$ cat config.mk
export PLATFORM = ihp-sg13g2
export DESIGN_NAME = hc161_counter
export DESIGN_NICKNAME = d
export VERILOG_FILES = /design/src/rtl/hc161_counter_pkg.sv /design/src/rtl/hc161_counter_tc_decode.sv /design/src/rtl/hc161_counter.sv
export SDC_FILE = /design/constraint.sdc
export NUM_CORES = 1
export LEC_CHECK = 0
export ABC_AREA = 1
export BUFFER_PORTS_ARGS = -buffer_cell sg13g2_buf_2
export CORE_AREA = 24 24 87 90
export DETAILED_ROUTE_END_ITERATION = 7
export DIE_AREA = 0 0 111 114
export MAX_ROUTING_LAYER = Metal4
export PLACE_DENSITY = 0.36
export SLEW_MARGIN = 20
export SYNTH_ARGS = -nofsm -noshare
export SYNTH_HDL_FRONTEND = slang
export SYNTH_SLANG_ARGS = --single-unit
$ cat constraint.sdc
create_clock -name Clk -period 1 [get_ports Clk]
set_input_delay 0.05 -clock Clk [delete_from_list [all_inputs] [get_ports Clk]]
set_output_delay 0.05 -clock Clk [all_outputs]
set_load 0.005 [all_outputs]
$ cat src/rtl/hc161_counter_pkg.sv
// Shared constants for the HC161-style presettable up/down counter.
// Direction encoding matches the UD pin: 1 counts up, 0 counts down.
package hc161_counter_pkg;

   localparam int   HC_MAX_WIDTH = 16;

   localparam logic DIR_UP = 1'b1;
   localparam logic DIR_DN = 1'b0;

endpackage : hc161_counter_pkg

$ cat src/rtl/hc161_counter_tc_decode.sv
// Terminal-count decode: flags the top and bottom of the modulo-N range,
// and whether Q sits above the range, and forms TC (gated by CET, not CEP).
module hc_tc_decode
   import hc161_counter_pkg::*;
#(
   parameter int WIDTH   = 4,
   parameter int MODULUS = 16
) (
   input  logic [WIDTH-1:0] i_q,
   input  logic             i_ud,
   input  logic             i_cet,
   output logic             o_tc,
   output logic             o_at_max,
   output logic             o_at_zero,
   output logic             o_over_max
);

   localparam logic [WIDTH-1:0] LP_MAX = WIDTH'(MODULUS - 1);

   logic w_terminal;

   assign o_at_max  = (i_q == LP_MAX);
   assign o_at_zero = (i_q == '0);

   // A full binary modulus leaves no codes above the range.
   generate
      if (MODULUS == (2 ** WIDTH)) begin : g_full_range
         assign o_over_max = 1'b0;
      end else begin : g_partial_range
         assign o_over_max = (i_q > LP_MAX);
      end
   endgenerate

   assign w_terminal = (i_ud == DIR_UP) ? o_at_max : o_at_zero;
   assign o_tc       = i_cet & w_terminal;

endmodule : hc_tc_decode

$ cat src/rtl/hc161_counter.sv
// Presettable synchronous up/down modulo-N counter (74HC161/191 flavour).
// Load beats count beats hold; RCO pulses for one cycle on each real wrap.
module hc161_counter
   import hc161_counter_pkg::*;
#(
   parameter int WIDTH   = 4,
   parameter int MODULUS = 16
) (
   input  logic             Clk,
   input  logic             RD,
   input  logic [WIDTH-1:0] D,
   input  logic             PE_n,
   input  logic             CEP,
   input  logic             CET,
   input  logic             UD,
   output logic [WIDTH-1:0] Q,
   output logic             TC,
   output logic             RCO
);

   localparam logic [WIDTH-1:0] LP_MAX = WIDTH'(MODULUS - 1);

   logic [WIDTH-1:0] r_q;
   logic             r_rco;

   logic [WIDTH-1:0] w_q_next;
   logic             w_rco_next;
   logic             w_tc;
   logic             w_at_max;
   logic             w_at_zero;
   logic             w_over_max;

   hc_tc_decode #(
      .WIDTH   (WIDTH),
      .MODULUS (MODULUS)
   ) u_tc_decode (
      .i_q        (r_q),
      .i_ud       (UD),
      .i_cet      (CET),
      .o_tc       (w_tc),
      .o_at_max   (w_at_max),
      .o_at_zero  (w_at_zero),
      .o_over_max (w_over_max)
   );

   // Out-of-range values (from a verbatim load) fold back on the next step.
   always_comb begin
      w_q_next   = r_q;
      w_rco_next = 1'b0;
      if (!PE_n) begin
         w_q_next = D;
      end else if (CEP && CET) begin
         w_rco_next = w_tc;
         if (UD == DIR_UP) begin
            w_q_next = (w_at_max || w_over_max) ? '0 : r_q + 1'b1;
         end else begin
            w_q_next = (w_at_zero || w_over_max) ? LP_MAX : r_q - 1'b1;
         end
      end
   end

   always_ff @(posedge Clk or negedge RD) begin
      if (!RD) begin
         r_q   <= '0;
         r_rco <= 1'b0;
      end else begin
         r_q   <= w_q_next;
         r_rco <= w_rco_next;
      end
   end

   assign Q   = r_q;
   assign TC  = w_tc;
   assign RCO = r_rco;

endmodule : hc161_counter

* Yosys cells after proc, flatten, opt, wreduce, memory -nomap -nowiden
Cells that the tools add are included.
** Cells by class
- Add/subtract/negate cells :: 2
- Eq/ne operators :: 2
- Mux-type cells :: 8
- Bitwise logic cells :: 1
- Reduce and logical (&&, ||, !) cells :: 2
** Operator list (number)
- two-way mux 4 bit :: 5
- adder 4 x 1 -> 4 bit (second input constant) :: 1
- equality test 4 bit (second input constant) :: 1
- logical NOT 4 bit :: 1
- subtractor 4 x 1 -> 4 bit (second input constant) :: 1
- two-way mux 1 bit :: 3
- inequality test 2 x 1 -> 1 bit (second input constant) :: 1
- AND 1 bit :: 1
- logical AND 1 bit :: 1
** Storage, ports and cells
- Flip-flop bits (word level) :: 5
- Input bits :: 10
- Output and inout port bits :: 6

* Longest topological paths before layout
Gate-level depths: netlist of the first run.
- Word-level depth :: 5
- Depth in mapped cells :: 8
- Mapped depth without buffers :: 8

* Modules after synthesis
A second synthesis of the first run with hierarchy kept.
** Unflattened totals
- Cells, all modules :: 73
- Area total of the unflattened synthesis :: 840.0 um^2
** By module, submodules not included
- hc161_counter :: instances 1, cells an instance 59, area an instance 713.0 um^2, sequential area each 244.9 um^2
- hc_tc_decode :: instances 1, cells an instance 14, area an instance 127.0 um^2, sequential area each 0.0 um^2

* Least setup slack after synthesis of the first run
Ideal clock, no wire load.
- Path type :: reg2reg
- From :: register r_q[1] (netlist: Q[1])
- To :: register r_q[3] (netlist: Q[3])
- Arrival time :: 0.590 ns
- Path slack :: 0.291 ns
- Stages on the path, launching flop included :: 9
- Cell sequence :: dfrbpq_1 > nand2_2 > nor2_2 > nand2_2 > nand2_1 > nand2_1 > nand2_1 > nand2_1 > nand2_1
** Between the ends
- Word-level cells in the longest chain between the ends :: 5
- Elaborated cells on any way between the ends :: 9
** RTL lines
- start, declared :: line hc161_counter.sv:23 : logic [WIDTH-1:0] r_q;
- start signal, assigned :: line hc161_counter.sv:67 : r_q <= w_q_next;
- subtractor 4 x 1 -> 4 bit (tied with other cells) :: line hc161_counter.sv:57 : w_q_next = (w_at_zero || w_over_max) ? LP_MAX : r_q - 1'b1;
- two-way mux 4 bit (on tied branches) :: line hc161_counter.sv:57, hc161_counter.sv:55
- two-way mux 4 bit * :: line hc161_counter.sv:54 : if (UD == DIR_UP) begin
- two-way mux 4 bit * :: line hc161_counter.sv:52 : end else if (CEP && CET) begin
- two-way mux 4 bit * :: line hc161_counter.sv:50 : if (!PE_n) begin
Mark *: on every way between the ends. The rest lies on a longest branch, timed or not. The select of a mux whose other input is x is not followed.
A chain may end at the register's enable or synchronous reset.

* Worst setup path after layout of the first run
- From :: register r_q[1] (netlist: Q[1])
- To :: output port TC
** Between the ends
- Word-level cells in the longest chain between the ends :: 3
- Elaborated cells on any way between the ends :: 4
** RTL lines
- equality test 4 bit or logical NOT 4 bit (tied branches) :: line hc161_counter_tc_decode.sv:22, hc161_counter_tc_decode.sv:23
- two-way mux 1 bit * :: line hc161_counter_tc_decode.sv:34 : assign w_terminal = (i_ud == DIR_UP) ? o_at_max : o_at_zero;
- AND 1 bit * :: line hc161_counter_tc_decode.sv:35 : assign o_tc = i_cet & w_terminal;
- end, declared :: line hc161_counter.sv:17 : output logic TC,
Mark *: on every way between the ends. The rest lies on a longest branch, timed or not.

==> results of run 1 <==
[kinds of logic after synthesis]
group,synth area share
AND/OR/NAND/NOR,0.4308
flip-flops,0.4067
buffers and inverters,0.05724
XOR/XNOR,0.02410
AO/OA/AOI/OAI,0.08121
[path summary, 6_finish.rpt]
path                       endpoint  slack (ns)  cells after the start
max                              TC        0.11                      6
min                             RCO        0.10                      3
max reg2reg                    Q[3]        0.25                      7
min reg2reg                    Q[1]        0.38                      2
max in group asynchronous      Q[0]        0.86                      1
min in group asynchronous      Q[2]        0.12                      1
[worst register-to-register path, stage delays in order, from the launching register on]
cell and delay (ns):
dfrbpq_2 0.22, nor2_2 0.09, nand3_1 0.10, nand2_1 0.06, nand2_1 0.05, nand2_1 0.04, nand2_1 0.05, nand2_1 0.03
[cells in the mapped netlist, drive strengths merged]
cell | number | share of area
nand2 | 13 | 0.17
o21ai | 2 | 0.030
nor4 | 1 | 0.036
nor2b | 1 | 0.015
nand2b | 1 | 0.015
nor2 | 4 | 0.060
a22oi | 2 | 0.036
nor3 | 1 | 0.015
inv | 6 | 0.057
dfrbpq | 5 | 0.41
xnor2 | 1 | 0.024
a21oi | 1 | 0.015
nand3 | 8 | 0.12
[power breakdown]
group          internal [mW]  total (mW)  switching [mW]
Combinational         0.0424      0.0876          0.0453
Clock                 0.0618       0.112          0.0500
Sequential             0.293       0.313          0.0200
Total                  0.397       0.512           0.115
[registers in the layout (all words and copies together), names as in the netlist]
| signal | cells |
|---|---|
| Q | 4 |
| RCO | 1 |
[layer usage]
metal | up-vias | wire (um)
Metal5 | - | 0
Metal2 | 163 | 631
Metal3 | 0 | 937
Metal4 | 0 | 0
Metal1 | 192 | -
[timing repair]
item / in CTS / in global routing
setup endpoints to repair: 0 / 1
gates resized for setup: 0 / 3
hold buffers: 0 / 0
[layout make-up]
| cell class | count | share of cell area |
|---|---|---|
| Sequential cell | 5 | 0.3193 |
| Inverter | 6 | 0.04429 |
| Clock buffer | 3 | 0.03497 |
| Timing Repair Buffer | 15 | 0.1748 |
| Clock inverter | 1 | 0.006993 |
| Multi-Input combinational cell | 35 | 0.4196 |
==> impl_metrics.json, run 1 <==
{
  "dr.pass1.iters": 3,
  "wl_um": 1568,
  "cp-start-kind": "register",
  "die_w_um": 111,
  "cts_buffers": 3,
  "drv_fanout": 0,
  "dieArea_um2": 12650,
  "setup_slack_ns": 0.1077,
  "clockRootBuffer": "buf_2",
  "drc": 0,
  "fin_area_um2": 778.4,
  "register_area_um2": 248.6,
  "hold_viol": 0,
  "slowest_delay_ns": 0.23,
  "power.density_nw_per_um2": 657.8,
  "clk_pin_slew_ns": 0.04,
  "die_h_um": 114,
  "status": "complete, no violations",
  "drive_above_1_share": 0.4154,
  "crit_top_cell": "nand2_2",
  "multiInputGateArea_um2": 326.6,
  "yosysWarnings": 1,
  "tightestPinTransition_ns": 0.1832,
  "place_inst": 61,
  "period_needed_ns": 0.8923,
  "drt_iter0_drc": 20,
  "finalHoldWorstSlack_ns": 0.1011,
  "place_ws_ns": 0.2025,
  "min_from": "CET",
  "grt_max_degree": 8,
  "fin_tns_setup_ns": 0,
  "end_kind": "output port",
  "irDropWorstVdd_mv": 1.727,
  "drv_slew": 0,
  "fmax_ghz": 1.121,
  "coreArea_um2": 3803,
  "h-tree-depth": 1,
  "grtUsagemetal2": 0.03741,
  "port_buffers": 15,
  "placed_area_um2": 738.5,
  "area_growth_syn_to_layout_pct": 29.22,
  "grtUsagemetal3": 0.03922,
  "tap_cells": 0,
  "synthCells": 46,
  "wl_per_cell_um": 24.12,
  "grt_most_used_layer": "Metal3",
  "period_share": 0.8923,
  "grt_usage": 0.02700,
  "clk-insertion-delay-late_ns": 0.14,
  "hp-class": "in -> reg",
  "grt_pass1_vias": 403,
  "final_common_cell": "buf_2",
  "drt-vias-per-instance": 5.462,
  "syn-num-nets": 56,
  "rows": 16,
  "maxCapViolations": 0,
  "cp.arrival_ns": 0.84,
  "tritoncts": "built",
  "ioPinCount": 16,
  "post-cts-setup-buffers": 0,
  "place_congestion": 0.6369,
  "final_cell_mix": "buf_2, nand2_1, nand3_1",
  "start_util": 0.1584,
  "yosys_register_bits": 5,
  "grtUsagemetal4": 0,
  "power_mw": 0.5120,
  "syn-cell-area_um2": 602.4,
  "dp_hpwl_um": 1334,
  "fill_cells": 292,
  "yosysSeqAreaShare": 0.4067,
  "r2r-start": "Q[0]",
  "skew_ns": 0.001105,
  "rsz0062_at_grt": "false",
  "fin_util": 0.2047,
  "synth_area_per_cell_um2": 13.10,
  "final_antenna_net_count": 0,
  "required_ns": 0.95,
  "p_leak_nw": 188.6,
  "ys_types": 16,
  "via_count": 355,
  "critPathSlowestCell": "dfrbpq_2",
  "grt_pass1_wl_um": 2498,
  "crit_type": "reg -> out",
  "grt_antenna_before_repair": 0,
  "finalSetupViolations": 0,
  "numClockSinks": 5,
  "fin_cells": 65,
  "worst-path-buf-inv": 1,
  "n_antenna_cell": 0,
  "relSlewSlack": 0.9269,
  "overflow": 0,
  "cp-startpoint": "Q[1]",
  "clock_path_buffers": 2,
  "fin_nets": 76,
  "cp_max_fo": 6,
  "crit_family": "simple AND/OR/NAND/NOR gates",
  "path_cells": "nand2_2 > nor2_2 > nand2_2 > nor2b_1 > nor3_1 > buf_2"
}
Power figures use the tool's default switching activity.
==> run 2, diff against run 1 <==
Settings changed: ABC_AREA 1 to 0, PLACE_DENSITY 0.36 to 0.34.
==> impl_metrics.json, run 2 <==
{
  "holdPathStages": 2,
  "drt_iter0_drc": 2,
  "n_antenna_cell": 0,
  "finalSetupViolations": 0,
  "final_cell_mix": "buf_2, dfrbpq_1, nor2_1, a21oi_1, xnor2_1",
  "grt_antenna_before_repair": 0,
  "tritoncts": "built",
  "synth_top_area_share": 0.4576,
  "finalHoldWorstSlack_ns": 0.06165,
  "fmax_ghz": 1.071,
  "port_buffers": 15,
  "syn-num-nets": 41,
  "place_congestion": 0.5783,
  "r2r-start": "Q[1]",
  "h-tree-depth": 1,
  "yosys.area.top_type": "dfrbpq_1",
  "drv_fanout": 0,
  "netlist_top_cells_count": "a21oi_1, dfrbpq_1, nor2_1",
  "path_cells": "and4_2 > mux2_1 > and2_2 > buf_2",
  "synthFlopType": "dfrbpq_1",
  "die_h_um": 114,
  "r2r.worst_path.cells": 4,
  "relSlewSlack": 0.9453,
  "dr.pass1.iters": 4,
  "clock_path_buffers": 2,
  "worst-path-buf-inv": 1,
  "final_common_cell": "buf_2",
  "drc": 0,
  "required_ns": 0.95,
  "grt_pass1_vias": 252,
  "crit_type": "reg -> out",
  "cts_buffers": 3,
  "rsz0062_at_grt": "false",
  "dp_hpwl_um": 1148,
  "min_from": "PE_n",
  "clk_pin_slew_ns": 0.04,
  "rrSetupSlack_ns": 0.10,
  "ctsResizeCount": 0,
  "clk-insertion-delay-late_ns": 0.14,
  "hold_buffers": 0,
  "dieArea_um2": 12650,
  "skew_ns": 0.001432,
  "cp-start-kind": "register",
  "slowest_delay_ns": 0.25,
  "overflow": 0,
  "period_needed_ns": 0.9339,
  "status": "complete, no violations",
  "hold_end": "Q[1]",
  "start_util": 0.1407,
  "end_kind": "output port",
  "crit_family": "simple AND/OR/NAND/NOR gates",
  "area_growth_syn_to_layout_pct": 32.88,
  "ys_top_cells_by_area": "dfrbpq_1, a21oi_1, xnor2_1",
  "yosysWarnings": 1,
  "hold_viol": 0,
  "tightestPinTransition_ns": 0.1372,
  "synth_area_per_cell_um2": 17.27,
  "power_mw": 0.4926,
  "hp-class": "in -> reg",
  "grt_pass1_wl_um": 1800,
  "period_share": 0.9339,
  "wl_per_cell_um": 26.14,
  "yosysSeqAreaShare": 0.4576,
  "irDropWorstVdd_mv": 1.026,
  "ioPinCount": 16,
  "drt-vias-per-instance": 5.255,
  "wl_um": 1333,
  "cp-startpoint": "Q[1]",
  "grt_usage": 0.02068,
  "final_antenna_net_count": 0,
  "yosys_register_bits": 5,
  "grt_max_degree": 7,
  "drv_slew": 0,
  "drt-metal2-wl_um": 766,
  "tap_cells": 0,
  "numClockSinks": 5,
  "wl_metal3_um": 528,
  "rows": 16,
  "cp.arrival_ns": 0.88,
  "drive_above_1_share": 0.4314,
  "clockRootBuffer": "buf_2",
  "r2r-end": "RCO",
  "critPathSlowestCell": "dfrbpq_1",
  "p_leak_nw": 192.7,
  "power.density_nw_per_um2": 692.6,
  "syn-cell-area_um2": 535.2,
  "cp_max_fo": 6,
  "fin_nets": 62,
  "post-cts-setup-buffers": 0,
  "synthCells": 31,
  "via_count": 268,
  "coreArea_um2": 3803,
  "wl_metal4_um": 39,
  "die_w_um": 111,
  "fin_tns_setup_ns": 0,
  "maxCapViolations": 0,
  "ys_types": 16,
  "largest_register_ffs": 4
}
## run 2: cell count changes in the layout (fill, tap and decap cells not counted), moves of 3 or more
cell,before,now
nand2_2,3,0
inv_1,6,1
a21oi_1,1,5
nor2_1,2,5
nand2_1,10,1
nand3_1,8,1
## run 2: cell families after synthesis
group	Yosys count	synth area share
AND/OR/NAND/NOR	13	0.2576
flip-flops	5	0.4576
AO/OA/AOI/OAI	6	0.1017
XOR/XNOR	5	0.1356
multiplexers	1	0.03390
buffers and inverters	1	0.01356
## run 2: worst reg2reg max path, delay by kind of cell, from the launching register on
kind | cells | stage delay (ns)
and+or+nand+nor | 3 | 0.43
muxes | 1 | 0.10
DFF | 1 | 0.25
## run 2: report_power, final
part	internal [mW]	total (mW)	switching [mW]
logic	0.0448	0.0764	0.0317
clock network	0.0618	0.114	0.0518
registers	0.286	0.302	0.0159
total	0.393	0.493	0.0993
## run 2: cell type report
class	count	area [um2]
Clock buffer	3	27.22
Fill cell	291	3092
Multi-Input combinational cell	25	283.0
Clock inverter	1	5.443
Sequential cell	5	244.9
Timing Repair Buffer	17	150.6
## run 2: routing by layer
metal / vias to the layer above / part of all wire / global-route usage
Metal5: - / 0 / -
Metal4: 0 / 0.029 / 0
Metal2: 108 / 0.57 / 0.04281
Metal3: 8 / 0.40 / 0.01961
Metal1: 152 / - / -
## run 2: how the worst max path moves through the flow
stage,end,cells past startpoint
2_1_floorplan,RCO,4
3_3_place_gp,RCO,4
3_5_place_dp,RCO,4
4_1_cts,TC,4
5_1_grt,TC,4
6_report,TC,4
## run 2: per-stage QoR
step                instances  cell area [um2]  setup WS [ns]    util
finish                     51            711.2        0.06607  0.1870
global route               51            711.2        0.01267  0.1870
CTS                        51            711.2        0.05632  0.1870
detailed placement         47            678.6         0.1210  0.1784
global placement           47            678.6         0.1326  0.1784
floorplan                  31            535.2         0.1500       -
